Note: the PDK is modified. The flow below ran on ASAP7 with modified .lib files, in which the cells' delays, pin capacitances and power were randomly rescaled. The results are therefore not those of the original ASAP7. The other PDK files (.lef, .gds, wire RC) are unchanged.

## src/rtl/ws2812_frame_driver.sv

```systemverilog
// ws2812_frame_driver: pulls one 24-bit GRB pixel per LED from a valid/ready
// stream and serializes the frame onto a WS2812 chain. Each bit is one
// T_BIT-cycle period: high for T0H or T1H cycles, then low. After the last
// pixel the line stays low for T_RET cycles so the chain latches. A one-deep
// prefetch register keeps pixel boundaries seamless while upstream keeps up.
// If upstream stalls longer than UF_LIM cycles, the frame is aborted.
module ws2812_frame_driver #(
    parameter int N_LEDS = 2,
    parameter int T0H    = 20,
    parameter int T1H    = 40,
    parameter int T_BIT  = 63,
    parameter int T_RET  = 2600,
    parameter int UF_LIM = 1300
) (
    input  logic        i_clk,
    input  logic        i_rst_n,
    input  logic        i_start,
    input  logic        i_px_valid,
    input  logic [23:0] i_px_data,
    output logic        o_px_ready,
    output logic        o_serial,
    output logic        o_busy,
    output logic        o_done,
    output logic        o_underflow
);

    // The phase counter also times the bit period, so size it for the larger of the two.
    localparam int PH_MAX = (T_RET > T_BIT) ? T_RET : T_BIT;
    localparam int PH_W   = $clog2(PH_MAX + 1);
    localparam int PX_W   = $clog2(N_LEDS + 1);

    localparam logic [PH_W-1:0] PH_T0H_END = PH_W'(T0H - 1);
    localparam logic [PH_W-1:0] PH_T1H_END = PH_W'(T1H - 1);
    localparam logic [PH_W-1:0] PH_BIT_END = PH_W'(T_BIT - 1);
    localparam logic [PH_W-1:0] PH_RET_END = PH_W'(T_RET - 1);
    localparam logic [PH_W-1:0] PH_DONE    = PH_W'(T_RET);
    localparam logic [PH_W-1:0] PH_UF_END  = PH_W'(UF_LIM - 1);
    localparam logic [PX_W-1:0] PX_N       = PX_W'(N_LEDS);

    typedef enum logic [2:0] {
        S_INIT,
        S_IDLE,
        S_FETCH,
        S_HIGH,
        S_LOW,
        S_STALL,
        S_LATCH
    } state_t;

    state_t            state;
    state_t            state_n;
    logic [PH_W-1:0]   ph_cnt;
    logic [PH_W-1:0]   ph_n;
    logic [4:0]        bit_cnt;
    logic [4:0]        bit_n;
    logic [PX_W-1:0]   px_sent;
    logic [PX_W-1:0]   sent_n;
    logic [PX_W-1:0]   px_fetched;
    logic [23:0]       sr;
    logic [23:0]       hold;
    logic              hold_v;
    logic              load_sr;
    logic              shift_sr;
    logic              set_uf;
    logic              frame_clr;
    logic              serial_n;
    logic              done_n;
    logic              px_ready;
    logic              accept;
    logic [PH_W-1:0]   hi_end;

    // Upstream may fill the prefetch slot whenever a frame is active and pixels remain.
    always_comb begin
        px_ready = 1'b0;
        if ((state == S_FETCH) || (state == S_HIGH) ||
            (state == S_LOW) || (state == S_STALL)) begin
            px_ready = !hold_v && (px_fetched < PX_N);
        end
    end

    assign accept      = px_ready && i_px_valid;
    assign o_px_ready  = px_ready;
    assign o_busy      = (state != S_IDLE);
    assign hi_end      = sr[23] ? PH_T1H_END : PH_T0H_END;

    // State register.
    always_ff @(posedge i_clk or negedge i_rst_n) begin
        if (!i_rst_n) begin
            state <= S_INIT;
        end else begin
            state <= state_n;
        end
    end

    // Next-state, counter updates and datapath strobes for the frame sequence.
    always_comb begin
        state_n   = state;
        ph_n      = ph_cnt;
        bit_n     = bit_cnt;
        sent_n    = px_sent;
        load_sr   = 1'b0;
        shift_sr  = 1'b0;
        set_uf    = 1'b0;
        frame_clr = 1'b0;
        case (state)
            S_INIT: begin
                if (ph_cnt == PH_RET_END) begin
                    ph_n    = '0;
                    state_n = S_IDLE;
                end else begin
                    ph_n = ph_cnt + 1'b1;
                end
            end
            S_IDLE: begin
                if (i_start) begin
                    frame_clr = 1'b1;
                    ph_n      = '0;
                    bit_n     = '0;
                    sent_n    = '0;
                    state_n   = S_FETCH;
                end
            end
            S_FETCH: begin
                if (hold_v) begin
                    load_sr = 1'b1;
                    bit_n   = '0;
                    ph_n    = '0;
                    state_n = S_HIGH;
                end
            end
            S_HIGH: begin
                ph_n = ph_cnt + 1'b1;
                if (ph_cnt == hi_end) begin
                    state_n = S_LOW;
                end
            end
            S_LOW: begin
                if (ph_cnt == PH_BIT_END) begin
                    ph_n = '0;
                    if (bit_cnt != 5'd23) begin
                        shift_sr = 1'b1;
                        bit_n    = bit_cnt + 5'd1;
                        state_n  = S_HIGH;
                    end else begin
                        sent_n = px_sent + 1'b1;
                        bit_n  = '0;
                        if ((px_sent + 1'b1) == PX_N) begin
                            state_n = S_LATCH;
                        end else if (hold_v) begin
                            load_sr = 1'b1;
                            state_n = S_HIGH;
                        end else begin
                            state_n = S_STALL;
                        end
                    end
                end else begin
                    ph_n = ph_cnt + 1'b1;
                end
            end
            S_STALL: begin
                if (hold_v) begin
                    load_sr = 1'b1;
                    ph_n    = '0;
                    state_n = S_HIGH;
                end else if (ph_cnt == PH_UF_END) begin
                    set_uf  = 1'b1;
                    ph_n    = '0;
                    state_n = S_LATCH;
                end else begin
                    ph_n = ph_cnt + 1'b1;
                end
            end
            S_LATCH: begin
                if (ph_cnt == PH_DONE) begin
                    ph_n    = '0;
                    state_n = S_IDLE;
                end else begin
                    ph_n = ph_cnt + 1'b1;
                end
            end
            default: begin
                state_n = S_INIT;
            end
        endcase
    end

    // The line is registered and follows the state being entered, so it is high exactly in HIGH.
    assign serial_n = (state_n == S_HIGH);
    // Done fires on the cycle after the last of the T_RET low cycles.
    assign done_n   = (state == S_LATCH) && (ph_cnt == PH_RET_END);

    // Control counters, prefetch flag and registered outputs.
    always_ff @(posedge i_clk or negedge i_rst_n) begin
        if (!i_rst_n) begin
            ph_cnt      <= '0;
            bit_cnt     <= '0;
            px_sent     <= '0;
            px_fetched  <= '0;
            hold_v      <= 1'b0;
            o_serial    <= 1'b0;
            o_done      <= 1'b0;
            o_underflow <= 1'b0;
        end else begin
            ph_cnt   <= ph_n;
            bit_cnt  <= bit_n;
            px_sent  <= sent_n;
            o_serial <= serial_n;
            o_done   <= done_n;
            if (frame_clr) begin
                px_fetched  <= '0;
                hold_v      <= 1'b0;
                o_underflow <= 1'b0;
            end else begin
                if (accept) begin
                    px_fetched <= px_fetched + 1'b1;
                    hold_v     <= 1'b1;
                end else if (load_sr) begin
                    hold_v <= 1'b0;
                end
                if (set_uf) begin
                    o_underflow <= 1'b1;
                end
            end
        end
    end

    // Pixel data path: prefetch capture and MSB-first shift register (data needs no reset).
    always_ff @(posedge i_clk) begin
        if (accept) begin
            hold <= i_px_data;
        end
        if (load_sr) begin
            sr <= hold;
        end else if (shift_sr) begin
            sr <= {sr[22:0], 1'b0};
        end
    end

endmodule

```

## config.mk

```make
export PLATFORM = asap7
export DESIGN_NAME = ws2812_frame_driver
export DESIGN_NICKNAME = d
export VERILOG_FILES = /design/src/rtl/ws2812_frame_driver.sv
export SDC_FILE = /design/constraint.sdc
export NUM_CORES = 1
export LEC_CHECK = 0
export BUFFER_PORTS_ARGS = -buffer_cell BUFx2_ASAP7_75t_R
export CAP_MARGIN = 20
export CORE_MARGIN = 1
export CORE_UTILIZATION = 51
export CORNER = WC
export DETAILED_ROUTE_END_ITERATION = 8
export PLACE_DENSITY = 0.74
export SLEW_MARGIN = 20
export SYNTH_ARGS = -nofsm -noshare
export SYNTH_HDL_FRONTEND = slang
export SYNTH_SLANG_ARGS = --single-unit
export WC_NLDM_LIB_FILES = /design/modified/asap7sc7p5t_AO_RVT_SS_nldm_211120.lib /design/modified/asap7sc7p5t_INVBUF_RVT_SS_nldm_220122.lib /design/modified/asap7sc7p5t_OA_RVT_SS_nldm_211120.lib /design/modified/asap7sc7p5t_SIMPLE_RVT_SS_nldm_211120.lib /design/modified/asap7sc7p5t_SEQ_RVT_SS_nldm_220123.lib
```

## constraint.sdc

```tcl
# times in ps, capacitances in fF
create_clock -name i_clk -period 330 [get_ports i_clk]
set_clock_uncertainty 20 [all_clocks]
set_input_delay 0 -clock i_clk [delete_from_list [all_inputs] [get_ports i_clk]]
set_output_delay 0 -clock i_clk [all_outputs]
set_load 2 [all_outputs]
```

## asap7_excerpts/config.mk

```make
# Excerpt of asap7/config.mk
# The design's config.mk overrides what is set with ?=.
export DONT_USE_CELLS          = *x1p*_ASAP7* *xp*_ASAP7*
export DONT_USE_CELLS          += SDF* ICG*
export IO_PLACER_H             ?= M4
export IO_PLACER_V             ?= M5
export PLACE_DENSITY ?= 0.60
export MIN_ROUTING_LAYER       ?= M2
export MIN_CLK_ROUTING_LAYER   ?= M4
export MAX_ROUTING_LAYER       ?= M7
```

## asap7_excerpts/tech.lef

```lef
# Excerpt of asap7/lef/asap7_tech_1x_201209.lef
LAYER M2
  TYPE ROUTING ;
  DIRECTION HORIZONTAL ;
  WIDTH 0.018 ;
  PITCH 0.045 0.036 ;
END M2
LAYER M3
  TYPE ROUTING ;
  DIRECTION VERTICAL ;
  PITCH 0.036 ;
  WIDTH 0.018 ;
END M3
LAYER M4
  TYPE ROUTING ;
  DIRECTION HORIZONTAL ;
  PITCH 0.048 ;
  WIDTH 0.024 ;
END M4
LAYER M5
  TYPE ROUTING ;
  DIRECTION VERTICAL ;
  PITCH 0.048 ;
  WIDTH 0.024 ;
END M5
LAYER M6
  TYPE ROUTING ;
  DIRECTION HORIZONTAL ;
  PITCH 0.064 ;
  WIDTH 0.032 ;
END M6
LAYER M7
  TYPE ROUTING ;
  DIRECTION VERTICAL ;
  PITCH 0.064 ;
  WIDTH 0.032 ;
  TYPE ROUTING ;
  DIRECTION VERTICAL ;
END M7
# Excerpt of asap7/lef/asap7sc7p5t_28_R_1x_220121a.lef
SITE asap7sc7p5t
  CLASS CORE ;
  SIZE 0.054 BY 0.270 ;
END asap7sc7p5t
```

## asap7_excerpts/setRC.tcl

```tcl
# Excerpt of asap7/setRC.tcl
# Resistance in kohm and capacitance in fF, per um of wire. Final timing uses extracted values instead.
set_layer_rc -layer M2 -resistance 4.62311E-02 -capacitance 1.84542E-01
set_layer_rc -layer M3 -resistance 3.63251E-02 -capacitance 1.53955E-01
set_layer_rc -layer M4 -resistance 2.03083E-02 -capacitance 1.89434E-01
set_layer_rc -layer M5 -resistance 1.93005E-02 -capacitance 1.71593E-01
set_layer_rc -layer M6 -resistance 1.18619E-02 -capacitance 1.76146E-01
set_layer_rc -layer M7 -resistance 1.25311E-02 -capacitance 1.47030E-01
set_wire_rc -signal -resistance 3.23151E-02 -capacitance 1.73323E-01
set_wire_rc -clock -resistance 5.13971E-02 -capacitance 1.44549E-01
```

## asap7_excerpts/modified/cells.lib

```liberty
/* modified .lib: these are not the original PDK's values */
/* An excerpt, not the whole library; the values are the modified ones that the flow read. Cells:
   for some kinds of gate, the type with the most total area after synthesis of run 1. Some cells of
   the worst setup path after synthesis of run 1 are included. Some of that path's arcs have their
   delay table, with only the index points near the path's slews and loads. Of an arc's conditions,
   only those that set its delay on the path are kept. The other tables are samples, cut to their
   first index points. Units and nominal conditions, the same in each file, are given once. Other
   cells, attributes and tables are omitted. */
/* /design/modified/asap7sc7p5t_AO_RVT_SS_nldm_211120.lib (modified) */
library (asap7sc7p5t_AO_RVT_SS_nldm_211120) {
  delay_model : table_lookup;
  capacitive_load_unit (1,ff);
  leakage_power_unit : "1pW";
  time_unit : "1ps";
  voltage_unit : "1V";
  input_threshold_pct_fall : 50;
  input_threshold_pct_rise : 50;
  nom_voltage : 0.63;
  output_threshold_pct_fall : 50;
  output_threshold_pct_rise : 50;
  slew_lower_threshold_pct_fall : 10;
  slew_lower_threshold_pct_rise : 10;
  slew_upper_threshold_pct_fall : 90;
  slew_upper_threshold_pct_rise : 90;
  lu_table_template (delay_template_7x7_x1) {
    variable_1 : input_net_transition;
    variable_2 : total_output_net_capacitance;
  }
  power_lut_template (power_template_7x7_x1) {
    variable_1 : input_transition_time;
    variable_2 : total_output_net_capacitance;
  }
  cell (AO21x1_ASAP7_75t_R) {
    area : 0.08748;
    leakage_power () {
      value : 2680.56;
    }
    pin (Y) {
      direction : output;
      function : "(A1 * A2) + (B)";
      internal_power () {
        related_pin : "B";
        when : "(!A1 * !A2)";
        rise_power (power_template_7x7_x1) {
          index_1 ("5, 10, 20");
          index_2 ("0.72, 1.44");
          values ( \
            "0.0619255, 0.063957", \
            "0.0601318, 0.0622418", \
            "0.0568337, 0.0587007" \
          );
        }
      }
    }
    pin (A1) {
      direction : input;
      capacitance : 0.493926;
    }
    pin (A2) {
      direction : input;
      capacitance : 0.507122;
    }
    pin (B) {
      direction : input;
      capacitance : 0.507975;
    }
  }
  cell (AO21x2_ASAP7_75t_R) {
    area : 0.10206;
    pin (Y) {
      direction : output;
      function : "(A1 * A2) + (B)";
      timing () {
        related_pin : "B";
        timing_sense : positive_unate;
        timing_type : combinational;
        when : "(!A1 * A2)";
        cell_rise (delay_template_7x7_x1) {
          index_1 ("20, 40");
          index_2 ("1.44, 2.88, 5.76");
          values ( \
            "18.5434, 22.0043, 28.44", \
            "22.9934, 26.4675, 32.8974" \
          );
        }
      }
    }
    pin (A1) {
      direction : input;
      capacitance : 0.494355;
    }
    pin (A2) {
      direction : input;
      capacitance : 0.508499;
    }
    pin (B) {
      direction : input;
      capacitance : 0.509076;
    }
  }
}
/* /design/modified/asap7sc7p5t_INVBUF_RVT_SS_nldm_220122.lib (modified) */
library (asap7sc7p5t_INVBUF_RVT_SS_nldm_211120) {
  lu_table_template (delay_template_7x7_x1) {
    variable_1 : input_net_transition;
    variable_2 : total_output_net_capacitance;
  }
  cell (BUFx2_ASAP7_75t_R) {
    area : 0.0729;
    leakage_power () {
      value : 4167.84;
    }
    pin (Y) {
      direction : output;
      function : "A";
    }
    pin (A) {
      direction : input;
      capacitance : 0.511565;
    }
  }
  cell (BUFx6f_ASAP7_75t_R) {
    area : 0.1458;
    pin (Y) {
      direction : output;
      function : "A";
      timing () {
        related_pin : "A";
        timing_sense : positive_unate;
        timing_type : combinational;
        cell_fall (delay_template_7x7_x1) {
          index_1 ("10, 20, 40");
          index_2 ("5.76, 11.52, 23.04");
          values ( \
            "16.0401, 19.167, 24.7697", \
            "18.0278, 21.1893, 26.7866", \
            "21.8939, 25.0388, 30.6162" \
          );
        }
      }
    }
    pin (A) {
      direction : input;
      capacitance : 1.13043;
    }
  }
  cell (INVx1_ASAP7_75t_R) {
    area : 0.04374;
    leakage_power () {
      value : 912.234;
    }
    pin (Y) {
      direction : output;
      function : "!A";
      timing () {
        related_pin : "A";
        timing_sense : negative_unate;
        timing_type : combinational;
        cell_rise (delay_template_7x7_x1) {
          index_1 ("5, 10, 20");
          index_2 ("0.72, 1.44");
          values ( \
            "8.94243, 13.161", \
            "10.535, 14.7826", \
            "13.689, 18.0259" \
          );
        }
      }
    }
    pin (A) {
      direction : input;
      capacitance : 0.654006;
    }
  }
}
/* /design/modified/asap7sc7p5t_OA_RVT_SS_nldm_211120.lib (modified) */
library (asap7sc7p5t_OA_RVT_SS_nldm_211120) {
  lu_table_template (delay_template_7x7_x1) {
    variable_1 : input_net_transition;
    variable_2 : total_output_net_capacitance;
  }
  cell (OAI22x1_ASAP7_75t_R) {
    area : 0.1458;
    leakage_power () {
      value : 2722.32;
    }
    pin (Y) {
      direction : output;
      function : "(!A1 * !A2) + (!B1 * !B2)";
      timing () {
        related_pin : "B1";
        timing_sense : negative_unate;
        timing_type : combinational;
        when : "(A1 * A2 * !B2)";
        cell_rise (delay_template_7x7_x1) {
          index_1 ("5, 10, 20");
          index_2 ("0.72, 1.44");
          values ( \
            "16.4941, 20.8298", \
            "17.7504, 22.1029", \
            "20.1332, 24.4836" \
          );
        }
      }
    }
    pin (A1) {
      direction : input;
      capacitance : 1.01596;
    }
    pin (A2) {
      direction : input;
      capacitance : 1.15853;
    }
    pin (B1) {
      direction : input;
      capacitance : 0.927179;
    }
    pin (B2) {
      direction : input;
      capacitance : 1.06962;
    }
  }
}
/* /design/modified/asap7sc7p5t_SIMPLE_RVT_SS_nldm_211120.lib (modified) */
library (asap7sc7p5t_SIMPLE_RVT_SS_nldm_211120) {
  lu_table_template (delay_template_7x7_x1) {
    variable_1 : input_net_transition;
    variable_2 : total_output_net_capacitance;
  }
  power_lut_template (power_template_7x7_x1) {
    variable_1 : input_transition_time;
    variable_2 : total_output_net_capacitance;
  }
  cell (AND2x2_ASAP7_75t_R) {
    area : 0.08748;
    leakage_power () {
      value : 4426.58;
    }
    pin (Y) {
      direction : output;
      function : "(A * B)";
    }
    pin (A) {
      direction : input;
      capacitance : 0.478821;
    }
    pin (B) {
      direction : input;
      capacitance : 0.524715;
    }
  }
  cell (AND5x1_ASAP7_75t_R) {
    area : 0.11664;
    pin (Y) {
      direction : output;
      function : "(A * B * C * D * E)";
      timing () {
        related_pin : "C";
        timing_sense : positive_unate;
        timing_type : combinational;
        cell_rise (delay_template_7x7_x1) {
          index_1 ("20, 40");
          index_2 ("5.76, 11.52, 23.04");
          values ( \
            "69.6477, 97.9762, 153.418", \
            "72.5881, 100.913, 156.352" \
          );
        }
      }
    }
    pin (A) {
      direction : input;
      capacitance : 0.514696;
    }
    pin (B) {
      direction : input;
      capacitance : 0.463402;
    }
    pin (C) {
      direction : input;
      capacitance : 0.461985;
    }
    pin (D) {
      direction : input;
      capacitance : 0.461677;
    }
    pin (E) {
      direction : input;
      capacitance : 0.502359;
    }
  }
  cell (NAND2x1_ASAP7_75t_R) {
    area : 0.08748;
    leakage_power () {
      value : 1907.21;
    }
    pin (Y) {
      direction : output;
      function : "(!A) + (!B)";
      timing () {
        related_pin : "A";
        timing_sense : negative_unate;
        timing_type : combinational;
        cell_rise (delay_template_7x7_x1) {
          index_1 ("5, 10");
          index_2 ("0.72, 1.44, 2.88");
          values ( \
            "12.9827, 17.0994, 25.1592", \
            "14.4088, 18.5608, 26.6541" \
          );
        }
      }
    }
    pin (A) {
      direction : input;
      capacitance : 0.869405;
    }
    pin (B) {
      direction : input;
      capacitance : 0.868977;
    }
  }
  cell (NOR2x1_ASAP7_75t_R) {
    area : 0.08748;
    leakage_power () {
      value : 1650.09;
    }
    pin (Y) {
      direction : output;
      function : "(!A * !B)";
      timing () {
        related_pin : "A";
        timing_sense : negative_unate;
        timing_type : combinational;
        cell_rise (delay_template_7x7_x1) {
          index_1 ("5, 10, 20");
          index_2 ("0.72, 1.44, 2.88");
          values ( \
            "7.80903, 10.4131, 15.5644", \
            "8.72301, 11.3464, 16.5188", \
            "10.3052, 12.9482, 18.1521" \
          );
        }
      }
      internal_power () {
        related_pin : "B";
        rise_power (power_template_7x7_x1) {
          index_1 ("5, 10");
          index_2 ("0.72, 1.44, 2.88");
          values ( \
            "0.152204, 0.154419, 0.155635", \
            "0.148123, 0.15078, 0.153003" \
          );
        }
      }
    }
    pin (A) {
      direction : input;
      capacitance : 0.930803;
    }
    pin (B) {
      direction : input;
      capacitance : 0.946097;
    }
  }
  cell (OR4x1_ASAP7_75t_R) {
    area : 0.10206;
    leakage_power () {
      value : 2003.92;
    }
    pin (Y) {
      direction : output;
      function : "(A) + (B) + (C) + (D)";
      timing () {
        related_pin : "A";
        timing_sense : positive_unate;
        timing_type : combinational;
        cell_rise (delay_template_7x7_x1) {
          index_1 ("5, 10");
          index_2 ("0.72, 1.44");
          values ( \
            "11.2133, 14.0518", \
            "12.3033, 15.1424" \
          );
        }
      }
    }
    pin (A) {
      direction : input;
      capacitance : 0.703565;
    }
    pin (B) {
      direction : input;
      capacitance : 0.647548;
    }
    pin (C) {
      direction : input;
      capacitance : 0.642433;
    }
    pin (D) {
      direction : input;
      capacitance : 0.666681;
    }
  }
  cell (TIEHIx1_ASAP7_75t_R) {
    area : 0.04374;
    leakage_power () {
      value : 2.2909;
    }
    pin (H) {
      direction : output;
      function : "1";
    }
  }
  cell (XOR2x2_ASAP7_75t_R) {
    area : 0.16038;
    leakage_power () {
      value : 4673.97;
    }
    pin (Y) {
      direction : output;
      function : "(A * !B) + (!A * B)";
      timing () {
        related_pin : "A";
        timing_sense : positive_unate;
        timing_type : combinational;
        when : "!B";
        cell_rise (delay_template_7x7_x1) {
          index_1 ("5, 10");
          index_2 ("1.44, 2.88");
          values ( \
            "31.1007, 36.8492", \
            "32.4721, 38.2083" \
          );
        }
      }
    }
    pin (A) {
      direction : input;
      capacitance : 0.8642;
    }
    pin (B) {
      direction : input;
      capacitance : 0.919179;
    }
  }
}
/* /design/modified/asap7sc7p5t_SEQ_RVT_SS_nldm_220123.lib (modified) */
library (asap7sc7p5t_SEQ_RVT_SS_nldm_220123) {
  lu_table_template (delay_template_7x7) {
    variable_1 : input_net_transition;
    variable_2 : total_output_net_capacitance;
  }
  power_lut_template (passive_power_template_7x1) {
    variable_1 : input_transition_time;
  }
  cell (DFFASRHQNx1_ASAP7_75t_R) {
    area : 0.37908;
    pin (QN) {
      direction : output;
      function : "IQN";
      timing () {
        related_pin : "CLK";
        timing_sense : non_unate;
        timing_type : rising_edge;
        cell_rise (delay_template_7x7) {
          index_1 ("5, 10");
          index_2 ("1.44, 2.88, 5.76");
          values ( \
            "50.1251, 58.2146, 71.6034", \
            "51.2392, 59.3263, 72.7146" \
          );
        }
      }
    }
    pin (CLK) {
      direction : input;
      capacitance : 0.47738;
    }
    pin (D) {
      direction : input;
      capacitance : 0.580592;
    }
    pin (RESETN) {
      direction : input;
      capacitance : 0.774428;
    }
    pin (SETN) {
      direction : input;
      capacitance : 1.12905;
    }
    ff (IQN,IQNN) {
      clear : "!SETN";
      clocked_on : "CLK";
      next_state : "!D";
      preset : "!RESETN";
    }
  }
  cell (DFFHQNx1_ASAP7_75t_R) {
    area : 0.2916;
    leakage_power () {
      value : 3872.34;
    }
    pin (QN) {
      direction : output;
      function : "IQN";
    }
    pin (CLK) {
      direction : input;
      capacitance : 0.491302;
      internal_power () {
        when : "(!D * !QN)";
        fall_power (passive_power_template_7x1) {
          index_1 ("5, 10, 20");
          values ( \
            "0.374581, 0.372835, 0.369435" \
          );
        }
      }
    }
    pin (D) {
      direction : input;
      capacitance : 0.577199;
    }
    ff (IQN,IQNN) {
      clocked_on : "CLK";
      next_state : "!D";
    }
  }
}
```

The following results are with the modified .lib, not the original.
# Word-level counts from Yosys, hierarchy flattened
# Index checks and enable logic that the tools add are counted.
dict set report op_classes {
  addsub 4
  magnitude_cmp 1
  eq_ne 19
  mux 53
  n_reduce_logical 19
}
# op count
set ops {}
lappend ops {{12-bit two-way mux} 7}
lappend ops {{12-bit case mux with 7 select lines} 1}
lappend ops {{24-bit two-way mux} 2}
lappend ops {{3-bit two-way mux} 11}
lappend ops {{12-bit equality test (second input constant)} 2}
lappend ops {{3-bit case mux with 7 select lines} 1}
lappend ops {{5-bit two-way mux} 4}
lappend ops {{1-bit two-way mux} 18}
lappend ops {{5-bit case mux with 3 select lines} 1}
lappend ops {{12-bit by 1-bit adder with 12-bit output (second input constant)} 1}
lappend ops {{12-bit by 11-bit equality test with 1-bit output (second input constant)} 1}
lappend ops {{12-bit by 6-bit equality test with 1-bit output} 1}
lappend ops {{12-bit by 6-bit equality test with 1-bit output (second input constant)} 1}
lappend ops {{2-bit two-way mux} 5}
lappend ops {{3-bit by 2-bit equality test with 1-bit output (second input constant)} 3}
lappend ops {{3-bit equality test (second input constant)} 3}
lappend ops {{4-bit AND reduction} 2}
lappend ops {{2-bit nonzero test} 4}
lappend ops {{7-bit nonzero test} 1}
lappend ops {{6-bit two-way mux} 1}
lappend ops {{2-bit inequality test (second input constant)} 3}
lappend ops {{3-bit nonzero test} 2}
lappend ops {{5-bit by 1-bit adder with 5-bit output (second input constant)} 1}
lappend ops {{5-bit inequality test (second input constant)} 1}
lappend ops {{other kinds (14)} 19}
dict set report totals {
  reg_bits 76
  in_bits 28
  out_inout_bits 5
}

# Longest topological paths before layout
# Gate-level depths: netlist of run 1.
dict set report depth {
  word_depth 9
  ltp_mapped 9
  ltp_nobuf 6
}

# Worst setup path before layout of run 1
# OpenSTA, ideal clock, no wires.
dict set report synth_timing {
  path_kind {register to register}
  startpoint {register ph_cnt[6]}
  endpoint {register sr[12]}
  arrival_time_ps 295.7
  t_required_ps 293.8
  setup_slack_ps -1.9
  path_stages_with_launch 9
  synth_period_minus_slack_ps 331.9
  cell_sequence {DFFASRHQNx1 -> AND4x2 -> AND5x2 -> AND5x1 -> AOI21x1 -> BUFx6f -> BUFx6f -> OAI22x1 -> AO21x2}
}
dict set report synth_via {
  elab_chain_cells 4
  elab_cells_between_ends 7
}
# item line_no
set synth_lines {}
lappend synth_lines {{start, declared} 52} ;# logic [PH_W-1:0] ph_cnt;
lappend synth_lines {{start signal, assigned} 204} ;# ph_cnt <= ph_n;
lappend synth_lines {{12-bit by 6-bit equality test with 1-bit output (*)} 138} ;# if (ph_cnt == PH_BIT_END) begin
lappend synth_lines {{1-bit two-way mux} 138}
lappend synth_lines {{1-bit case mux with 2 select lines / 1-bit two-way mux (equally long branches)} 105} ;# case (state)
lappend synth_lines {{24-bit two-way mux / 2-bit nonzero test (equally long branches)} --}
lappend synth_lines {{end signal, assigned} 233} ;# sr <= hold;
lappend synth_lines {{end signal, assigned} 235} ;# sr <= {sr[22:0], 1'b0};
lappend synth_lines {{end, declared} 59} ;# logic [23:0] sr;
# Mark *: on every way between the ends. The rest lies on a longest branch, timed or not.
# A chain may end at the register's enable or synchronous reset.

# Worst setup path in the final report of run 1
dict set report layout_timing {
  startpoint {register state[2]}
  endpoint {register ph_cnt[9]}
}
dict set report layout_via {
  elab_chain_cells 3
  elab_cells_between_ends 12
}
# item line_no
set layout_lines {}
lappend layout_lines {{start, declared} 50} ;# state_t state;
lappend layout_lines {{start signal, assigned} 91} ;# state <= state_n;
lappend layout_lines {{3-bit by 2-bit equality test with 1-bit output, or another cell as far along} 105}
lappend layout_lines {{7-bit nonzero test (no source line) / 2-bit inequality test (equally long branches)} --}
lappend layout_lines {{3-bit AND reduction (no source line)} --}
# Several ways; a longest one is shown, not always the timed one.

# Use of the excerpt's cells after synthesis of run 1
# lib_cell count total_area_um2
set synth_cell_usage {}
lappend synth_cell_usage {DFFHQNx1 48 13.997}
lappend synth_cell_usage {DFFASRHQNx1 28 10.614}
lappend synth_cell_usage {AO21x1 47 4.112}
lappend synth_cell_usage {NOR2x1 37 3.237}
lappend synth_cell_usage {OAI22x1 22 3.208}
lappend synth_cell_usage {INVx1 47 2.056}
lappend synth_cell_usage {AND2x2 18 1.575}
lappend synth_cell_usage {AO21x2 14 1.429}
lappend synth_cell_usage {OR4x1 13 1.327}
lappend synth_cell_usage {BUFx2 18 1.312}
lappend synth_cell_usage {NAND2x1 11 0.962}
lappend synth_cell_usage {AND5x1 6 0.700}
lappend synth_cell_usage {XOR2x2 4 0.642}
lappend synth_cell_usage {BUFx6f 3 0.437}
lappend synth_cell_usage {TIEHIx1 1 0.044}
lappend synth_cell_usage {{other types (19)} 87 9.492}
lappend synth_cell_usage {{all cells} 404 55.142}

# Slew, load and delay along the worst setup path after synthesis of run 1
# OpenSTA, ideal clock, no wires.
dict set report synth_path_start {
  path_kind {register to register}
  launch_clk_at_ps 0.0
}
# lib_cell arc edge_in_out input_transition_ps load_cap_fF cell_delay_ps out_arrival_ps
set synth_path_arcs {}
lappend synth_path_arcs {DFFASRHQNx1 CLK->QN rise->rise 0.0 4.31 63.7 63.7}
lappend synth_path_arcs {AND4x2 D->Y rise->rise 48.8 3.45 52.4 116.1}
lappend synth_path_arcs {AND5x2 B->Y rise->rise 30.7 1.93 44.7 160.8}
lappend synth_path_arcs {AND5x1 C->Y rise->rise 21.8 1.02 46.6 207.4}
lappend synth_path_arcs {AOI21x1 B->Y rise->fall 22.6 1.65 12.7 220.1}
lappend synth_path_arcs {BUFx6f A->Y fall->fall 23.0 11.00 21.5 241.6}
lappend synth_path_arcs {BUFx6f A->Y fall->fall 14.4 9.25 18.8 260.4}
lappend synth_path_arcs {OAI22x1 B1->Y fall->rise 12.7 0.51 17.1 277.5}
lappend synth_path_arcs {AO21x2 B->Y rise->rise 27.8 0.58 18.2 295.7}
dict set report synth_capture {
  arrival_time_ps 295.7
  t_required_ps 293.8
  setup_slack_ps -1.9
}

The following results are with the modified .lib, not the original.
==> results by group, run 1 <==
Yosys
  • Syn Std Cell Area: approximately 55 µm²
  • Syn Area/Cell: 0.1365 µm²
  • Synthesized flop and latch total: 76
  • Sequential fraction of the synthesis area: 44.63%
  • Syn Inst Count: approximately 400
  • Yosys warning count: 1
  • Netlist cell types: 34

Power
  • Lkg Pwr: between 1 and 1.5 µW
  • Worst vdd ir: 0.005639 V
  • Pwr/cell area: roughly 11000 nW/µm²

Job
  • Max-cap violation count: 0

Worst setup path
  • CP peak stage delay: 64 ps
  • Crit path required time: roughly 340 ps
  • Worst-path cell chain: BUFx3 > OR3x1 > INVx1 > OR4x1 > OR5x1 > XOR2x2 > AND2x2
  • Slowest stage cell, crit path: DFFASRHQNx1
  • Critical Path End Type: register
  • Critical Path Start Type: register
  • FF-to-FF Start: state[2]
  • CP Launch Point: state[2]
  • Worst Path Max Fanout: 7
  • Crit path DAT: ~340 ps
  • CP Class: register to register

Detailed routing
  • DR WL/cell: between 1.5 and 2 µm
  • Vias per cell: about 6.3
  • Drt total wl: between 1 and 1.5 mm
  • Antenna Nets Post-Route: 0
  • Initial DRC Count: 97
  • Residual DRC count: 0
  • TritonRoute pass-1 iters: 4
  • Via count: ~4400

CTS
  • CTS tree: done
  • Clock Latency Late Sink: roughly 55 ps
  • Root Driver: BUFx2
  • # H-tree levels: 3
  • CTS clk-pin slew, worst paths: 40 ps
  • Worst-case clock buffer depth: 2
  • Total CTS buffers: 9
  • CTS Sinks: 76

Floorplanning
  • DIE WIDTH: 12.40 µm
  • Ports: 33
  • Initial Util: between 50% and 60%
  • Die Height: about 12 µm
  • Core Footprint: around 110 µm²
  • Die area: 153.7 µm²
  • FP Rows: 38

Global routing
  • Pin count of the biggest net entering global routing: 37
  • Global Route Usage Sum: under 10%
  • First-pass GRT wire length: 1.941 mm
  • Vias in the first global route: ~4300
  • GR Overflow Total: 0

STA
  • Fin crit share: a little over nine tenths
  • Setup TNS: 0 ps
  • Slew HR: around 64%
  • Fin. max-slew vios: 0
  • Final Hold Fails: 0
  • Worst-Margin Slew: around 110 ps
  • Setup violators final: 0
  • Fmax: about 3100 MHz
  • RSZ-0062 raised after global routing: false
  • Fin crit period: 322.0 ps

Layout
  • Finished Layout Cells: 701
  • Most frequent cells in the layout: 206 x BUFx2, 48 x DFFHQNx1, 47 x AO21x1, 44 x INVx1, 37 x NOR2x1
  • Final design utilization: slightly below 70%
  • Synth-to-Final Area Change: 31.83%
  • Share of layout cells above drive strength 1: between 40% and 50%
  • Final instance area: roughly 73 µm²
  • Final net count: around 650
  • ANT cells: 0
  • Commonest non-fill, non-tap cell in the layout: BUFx2
  • Fillers: 523

Place
  • DPL Wire Length: a little over 700 µm
  • I/O Buffers: 32
  • Placed Instance Area: 61.70 µm²
  • Placer congestion estimate: between 0.5 and 0.6
  • DP Cell Count: ~550

Outcome
  • Status: finished clean

Min path
  • Hold Crit Class: input port to register
  • Hold_sp: i_start
[report_power, final]
part	internal (µW)	switching (µW)
sequential	278	69.6
combinational	174	180
clock	35.0	83.8
[final cells by class]
class                   count  area [µm²]  area share (%)
repair buffers            202       14.96           20.58
clock inverters             5      0.4374          0.6017
well taps                  76       2.216           3.049
clock buffers              11      0.9040           1.243
tie cells                  28       1.225           1.685
multi-input cells         256       26.24           36.10
flip-flops and latches     76       24.61           33.85
inverters                  47       2.100           2.888
[layer usage]
layer | track usage (%) | wire (µm) | up-vias | share of wire [%]
M5 | 2.831 | 28 | 0 | 2.3
M7 | 0 | 0 | - | 0
M1 | - | - | 1800 | -
M6 | 0 | 0 | 0 | 0
M2 | 21.04 | 443 | 2368 | 37
M3 | 21.58 | 654 | 199 | 54
M4 | 2.000 | 80 | 28 | 6.6
[worst max-delay path: cells and delay by family, from the launching register on]
kind | cells | cell delay, ps
flip-flops | 1 | 64
buffers and inverters | 2 | 37
AND/OR/NAND/NOR | 4 | 128
XOR/XNOR | 1 | 50
[final timing paths]
kind                                  to  slack [ps]  cells past startpoint
setup / recovery               ph_cnt[9]           8                      7
hold / removal             px_fetched[1]           2                      7
setup reg to reg               ph_cnt[9]           8                      7
hold reg to reg                   sr[23]          38                      2
max in group asynchronous      ph_cnt[8]         252                      6
min in group asynchronous    o_underflow           7                      6
[per-stage QoR]
step / hold slack, ps / setup WS [ps] / total power (µW)
2_1_floorplan: -36.95 / 2.165 / 628.3
3_3_place_gp: 3.068 / 15.83 / 668.4
3_5_place_dp: 3.298 / 10.29 / 673.9
4_1_cts: -28.40 / 5.590 / 811.7
5_1_grt: 0.6708 / 1.081 / 851.6
6_report: 1.513 / 8.005 / 821.7
[sequential cells by signal, indices dropped and copies added, names as in the netlist]
register	count
ph_cnt	12
o_done	1
px_sent	2
hold_v	1
state	3
sr	24
o_underflow	1
hold	24
o_serial	1
bit_cnt	5
px_fetched	2
[kinds of logic after synthesis]
family	count (synthesis)	share of synthesized area [%]
DFF	76	44.63
and+or+nand+nor	135	23.37
other	1	0.07932
xor gates and xnor gates	6	1.745
buffers and inverters	71	7.694
AOI/OAI and AO/OA	115	22.47
[cell usage after synthesis (all sizes together)]
cell        n  area [µm²]
AO32        2      0.2333
XNOR2       2      0.3208
DFFASRHQN  28       10.61
NOR2       37       3.237
AND4       12       1.254
AO21       61       5.540
AND5        7      0.9914
DFFHQN     48       14.00
BUF        24       2.187
AND2       19       1.720
OAI21      10       1.166
OR3        15       1.312
AOI211      1      0.1750
OR4        13       1.327
AND3       14       1.225
INV        47       2.056
AO221       1      0.1458
NAND2      11      0.9623
NOR3        3      0.4811
OR5         1      0.1166
OA211       3      0.3499
OR2         3      0.2624
OA21       12       1.225
OAI22      22       3.208
AOI21       3      0.3499
TIEHI       1     0.04374
XOR2        4      0.6415
[timing repair]
action | CTS | global route
hold buffers | 115 | 15
endpoints found under the setup margin | 0 | 15
setup buffers | 0 | 2
resized for setup | 0 | 2
hold endpoints to repair | 55 | 6
Power figures use the tool's default switching activity.
==> run 2: changes to the inputs <==
Settings changed: PLACE_DENSITY 0.74 to 0.71.
Clock period 330 ps to 410 ps, I/O delays scaled along.
The following results are with the modified .lib, not the original.
==> run 2 against run 1 <==
Clock power fell by 23%. Combinational power fell by 19%. Utilization fell by 2.3 points. First-iteration DRC count rose by 4.1%. Total power fell by 19%. Critical path type unchanged.
==> results by group, run 2 (synthesized netlist as in run 1, its figures left out) <==
CTS
  • CTS clk-pin slew, worst paths: 36 ps (-4 ps)
  • Total CTS buffers: 9 (unchanged)
  • CTS tree: done
  • Worst-case clock buffer depth: 2 (unchanged)
  • PostCTS Resize Cnt: 0 (unchanged)
  • Clock Latency Late Sink: 54 ps (about the same)
  • Root Driver: BUFx2
  • CTS Sinks: 76 (unchanged)
  • # H-tree levels: 3 (unchanged)
  • Setup bufs post-CTS: 0 (unchanged)
  • Post-CTS Hold Fix Bufs: 110 (-4.3%)

Floorplanning
  • Die area: 153.7 µm² (unchanged)
  • Die Height: 12.40 µm (unchanged)
  • Initial Util: 51.84% (unchanged)
  • Core Footprint: 106.4 µm² (unchanged)
  • DIE WIDTH: 12.40 µm (unchanged)
  • Ports: 33 (unchanged)
  • FP Rows: 38 (unchanged)

Layout
  • Multi-input logic area: 26.24 µm² (unchanged)
  • Most frequent cells in the layout: 177 x BUFx2, 48 x DFFHQNx1, 47 x INVx1, 47 x AO21x1, 37 x NOR2x1
  • ANT cells: 0 (unchanged)
  • Share of layout cells above drive strength 1: 41.39% (-3.6 points)
  • Fillers: 536 (+2.5%)
  • Finished Layout Cells: 668 (-4.7%)
  • Storage cell area: 24.61 µm² (unchanged)
  • Top Registers: hold (24), sr (24), ph_cnt (12)
  • Final net count: 615 (-5.1%)
  • Commonest non-fill, non-tap cell in the layout: BUFx2
  • Synth-to-Final Area Change: 27.34%

Detailed routing
  • TritonRoute pass-1 iters: 4 (unchanged)
  • Residual DRC count: 0 (unchanged)
  • Initial DRC Count: 101 (+4.1%)
  • WL M3: 583 µm (-11%)
  • DR WL/cell: 1.632 µm (-5.2%)
  • M2 WL: 410 µm (-7.4%)
  • M4 wire len: 73 µm (-8.8%)
  • Via count: 4289 (-2.4%)
  • Drt total wl: 1.090 mm (-9.7%)
  • Vias per cell: 6.421 (+2.4%)
  • Antenna Nets Post-Route: 0 (unchanged)

Global routing
  • First-pass GRT wire length: 1.739 mm (-10%)
  • Global Route Usage Sum: 8.540% (-1.2 points)
  • GR Overflow Total: 0 (unchanged)
  • Vias in the first global route: 4082 (-4.6%)
  • Pin count of the biggest net entering global routing: 35 (-5.4%)

Worst setup path
  • Crit path DAT: 387 ps (+52 ps)
  • Worst r2r path cells: 7 (unchanged)
  • Critical Path End Type: register
  • R2r setup slk: 43 ps (+35 ps)
  • Crit path required time: 430 ps (+87 ps)
  • CP Launch Point: state[0]
  • FF-to-FF Start: state[0]
  • Crit path to: sr[20]
  • CP Class: register to register
  • Worst Path Max Fanout: 25 (+18)
  • Critical Path Start Type: register
  • FF-to-FF End: sr[20]

Job
  • Max-cap violation count: 0 (unchanged)

Power
  • Pwr/cell area: 9459 nW/µm² (-16%)
  • Worst vdd ir: 0.003775 V (-33%)
  • Lkg Pwr: 1.266 µW (-8.6%)

Place
  • DP Cell Count: 523 (-5.4%)
  • I/O Buffers: 32 (unchanged)
  • Placer congestion estimate: 0.5617 (-5.0%)
  • DPL Wire Length: 660.8 µm (-7.8%)

STA
  • Slew HR: 62.30% (-2.0 points)
  • Fin crit period: 366.7 ps (+44.68 ps)
  • Fmax: 2727 MHz (-12%)
  • Worst-Margin Slew: 120.7 ps (+6.315 ps)
  • Setup TNS: 0 ps (unchanged)
  • RSZ-0062 raised after global routing: false
  • Final Hold Fails: 0 (unchanged)
  • Hold_ws: 3.582 ps (+2.069 ps)
  • Fin. max-slew vios: 0 (unchanged)
  • Fin crit share: 89.43% (-8.1 points)
  • Setup violators final: 0 (unchanged)

Min path
  • Hold Crit Class: input port to asynchronous set/reset pin

Outcome
  • Status: finished clean
run 2: critical path, cell delays in order, from the launching register on:
cell and delay, ps:
DFFASRHQNx1 75, BUFx2 32, AND2x2 28, NAND2x1 44, OR4x1 25, BUFx6f 27, AND2x2 60, AO21x2 32
run 2: cell type report:
| class | count | area share (%) |
|---|---|---|
| Inverter | 47 | 2.928 |
| Clock buffer | 10 | 1.038 |
| Tie cell | 28 | 1.744 |
| Clock inverter | 6 | 0.9967 |
| Multi-Input combinational cell | 256 | 37.38 |
| Timing Repair Buffer | 169 | 17.71 |
| Tap cell | 76 | 3.156 |
| Sequential cell | 76 | 35.05 |
run 2: worst min-delay path by stage:
stage	startpoint	end	slack (ps)	cells after the start
after CTS	i_px_data[6]	hold[6]	-17	5
after detailed placement	i_px_data[6]	hold[6]	3	2
after floorplan	i_rst_n	bit_cnt[0]	-37	0
final	i_rst_n	state[2]	4	6
after global placement	i_px_data[14]	hold[14]	3	2
after global routing	i_px_data[22]	hold[22]	1	6
run 2: report_power, final:
part	leakage [µW]	switching [µW]	internal (µW)	total [µW]
sequential	0.244	59.7	224	284
combinational	0.991	141	148	289
clock	0.0306	68.6	23.0	91.6
run 2: through the flow:
stage | power (µW) | setup slack, ps | instance area [µm²] | util (%)
2_1_floorplan | 505.6 | 78.08 | 56.32 | -
3_3_place_gp | 523.5 | 55.12 | 59.38 | 55.83
3_5_place_dp | 526.7 | 52.69 | 59.38 | 55.83
4_1_cts | 656.4 | 47.38 | 68.83 | 64.71
5_1_grt | 690.8 | 34.93 | 70.22 | 66.01
6_report | 664.2 | 43.32 | 70.22 | 66.01
run 2: metal layers:
layer	GRT usage (%)	share of wire (%)	vias up
M3	18.65	53	190
M5	2.205	2.1	0
M6	0	0	0
M1	-	-	1734
M7	0	0	-
M2	18.46	38	2342
M4	2.184	6.7	23
==> run 3: changes to the inputs <==
Settings changed: CTS_BUF_LIST from default to BUFx16f_ASAP7_75t_R.
The following results are with the modified .lib, not the original.
==> run 3 against run 2 <==
Register-to-register slack better by 7 ps. Count of clock-buffer cells in the layout is 1 lower. Routed wire length is 7.2% lower. Largest cell class unchanged. Critical path type unchanged. Highest routed layer unchanged. Via count is 5.9% lower. Critical endpoint unchanged. Worst hold slack worse by 1.2 ps.
==> results by group, run 3 (synthesized netlist as in run 1, its figures left out) <==
Outcome
  • Status: finished clean

Detailed routing
  • WL M3: 528 µm (-9.4%)
  • Antenna Nets Post-Route: 0 (unchanged)
  • Initial DRC Count: 106 (+5.0%)
  • Residual DRC count: 0 (unchanged)
  • TritonRoute pass-1 iters: 3 (-1)
  • Vias per cell: 6.561 (+2.2%)
  • Drt total wl: 1.011 mm (-7.2%)
  • M4 wire len: 68 µm (-6.8%)
  • M2 WL: 390 µm (-4.9%)
  • Via count: 4035 (-5.9%)
  • DR WL/cell: 1.644 µm (+0.75%)

Job
  • Max-cap violation count: 0 (unchanged)

Power
  • Pwr/cell area: 11070 nW/µm² (+17%)
  • Lkg Pwr: 1.272 µW (+0.47%)
  • Worst vdd ir: 0.004902 V (+30%)

CTS
  • # H-tree levels: 3 (unchanged)
  • CTS clk-pin slew, worst paths: 9 ps (-27 ps)
  • Worst-case clock buffer depth: 2 (unchanged)
  • Root Driver: BUFx16f
  • Setup bufs post-CTS: 0 (unchanged)
  • CTS Sinks: 76 (unchanged)
  • Clock Latency Late Sink: 36 ps (-19 ps)
  • CTS tree: done
  • Total CTS buffers: 9 (unchanged)

Global routing
  • First-pass GRT wire length: 1.696 mm (-2.5%)
  • Pin count of the biggest net entering global routing: 35 (unchanged)
  • Vias in the first global route: 3971 (-2.7%)
  • Global Route Usage Sum: 8.407% (-0.13 points)
  • GR Overflow Total: 0 (unchanged)

Place
  • DP Cell Count: 523 (unchanged)
  • DPL Wire Length: 660.8 µm (unchanged)
  • I/O Buffers: 32 (unchanged)
  • Placer congestion estimate: 0.5617 (unchanged)

Layout
  • Multi-input logic area: 26.24 µm² (unchanged)
  • ANT cells: 0 (unchanged)
  • Synth-to-Final Area Change: 24.32%
  • Most frequent cells in the layout: 114 x BUFx2, 48 x INVx1, 48 x DFFHQNx1, 47 x AO21x1, 37 x NOR2x1
  • Top Registers: hold (24), sr (24), ph_cnt (12)
  • Share of layout cells above drive strength 1: 35.44% (-5.9 points)
  • Fillers: 535 (-0.19%)
  • Final net count: 562 (-8.6%)
  • Finished Layout Cells: 615 (-7.9%)
  • Commonest non-fill, non-tap cell in the layout: BUFx2
  • Storage cell area: 24.61 µm² (unchanged)

STA
  • Fmax: 2777 MHz (+1.8%)
  • Setup TNS: 0 ps (unchanged)
  • Fin. max-slew vios: 0 (unchanged)
  • Slew HR: 63.64% (+1.3 points)
  • Fin crit share: 87.84% (-1.6 points)
  • Hold_ws: 2.385 ps (-1.196 ps)
  • RSZ-0062 raised after global routing: false
  • Fin crit period: 360.1 ps (-6.537 ps)
  • Worst-Margin Slew: 116.4 ps (-4.291 ps)
  • Final Hold Fails: 0 (unchanged)
  • Setup violators final: 0 (unchanged)

Worst setup path
  • Critical Path Start Type: register
  • CP bufs+invs: 2 (unchanged)
  • Crit path top cell by count: AND2x2
  • Critical Path End Type: register
  • CP Class: register to register
  • Worst-path cell chain: BUFx2 > AND2x2 > NAND2x1 > OR4x1 > BUFx6f > AND2x2 > AO21x2
  • Crit path DAT: 362 ps (-26 ps)
  • Crit path required time: 411 ps (-19 ps)
  • Slowest stage cell, crit path: DFFASRHQNx1
  • Delay-heaviest family, CP: simple AND/OR/NAND/NOR gates
  • CP peak stage delay: 69 ps (-6 ps)
  • Worst Path Max Fanout: 25 (unchanged)

Floorplanning
  • Die Height: 12.40 µm (unchanged)
  • Initial Util: 51.84% (unchanged)
  • Ports: 33 (unchanged)
  • Core Footprint: 106.4 µm² (unchanged)
  • FP Rows: 38 (unchanged)
  • Die area: 153.7 µm² (unchanged)
  • DIE WIDTH: 12.40 µm (unchanged)

Min path
  • Hold Crit Class: input port to register
run 3: changes by cell type in the layout (fill, tap and decap cells not counted):
cell,before,now
BUFx16f,0,9
INVx1,47,48
BUFx2,177,114
run 3: cell type report:
cell class | count | share of cell area (%)
tap | 76 | 3.233
sequential | 76 | 35.90
inverter | 47 | 2.999
timing repair buffer | 116 | 12.51
clock inverter | 7 | 1.085
multi-input combinational | 256 | 38.28
tie | 28 | 1.786
clock buffer | 9 | 4.211
run 3: path summary, 6_finish.rpt:
kind | startpoint | endpoint | slack, ps | cells after the start
worst min register to register | sr[3] | sr[4] | 44 | 2
worst max-delay path | state[0] | sr[20] | 50 | 7
worst min-delay path | i_px_data[2] | hold[2] | 2 | 4
worst max register to register | state[0] | sr[20] | 50 | 7
min in group asynchronous | i_rst_n | px_sent[0] | 7 | 4
max in group asynchronous | i_rst_n | ph_cnt[7] | 340 | 4
run 3: metrics by stage:
stage	power, µW	util, %	instance area [µm²]	setup WS [ps]
2_1_floorplan	505.6	-	56.32	78.08
3_3_place_gp	523.5	55.83	59.38	55.12
3_5_place_dp	526.7	55.83	59.38	52.69
4_1_cts	758.1	64.45	68.56	53.20
5_1_grt	787.2	64.45	68.56	41.07
6_report	758.9	64.45	68.56	49.86
run 3: layer usage:
| layer | track usage (%) | part of all wire [%] | vias to the layer above |
|---|---|---|---|
| M7 | 0 | 0 | - |
| M6 | 0 | 0 | 0 |
| M5 | 2.314 | 2.4 | 0 |
| M4 | 2.395 | 6.7 | 25 |
| M3 | 18.13 | 52 | 177 |
| M2 | 18.11 | 39 | 2205 |
| M1 | - | - | 1628 |
run 3: power by group:
group | internal [µW] | total, µW | switching (µW)
Combinational | 142 | 280 | 137
Clock | 113 | 194 | 80.8
Sequential | 227 | 286 | 58.4
run 3: worst min-delay path: cells and delay by family:
kind / cells / cell delay, ps
buffers and inverters: 2 / 27
AO/OA/AOI/OAI: 1 / 21
AND/OR/NAND/NOR: 1 / 19
run 3: what timing repair did:
action / CTS / global route
hold endpoints to repair: 54 / 0
resized for setup: 0 / 0
hold buffers: 76 / 0
setup endpoints to repair: 0 / 0
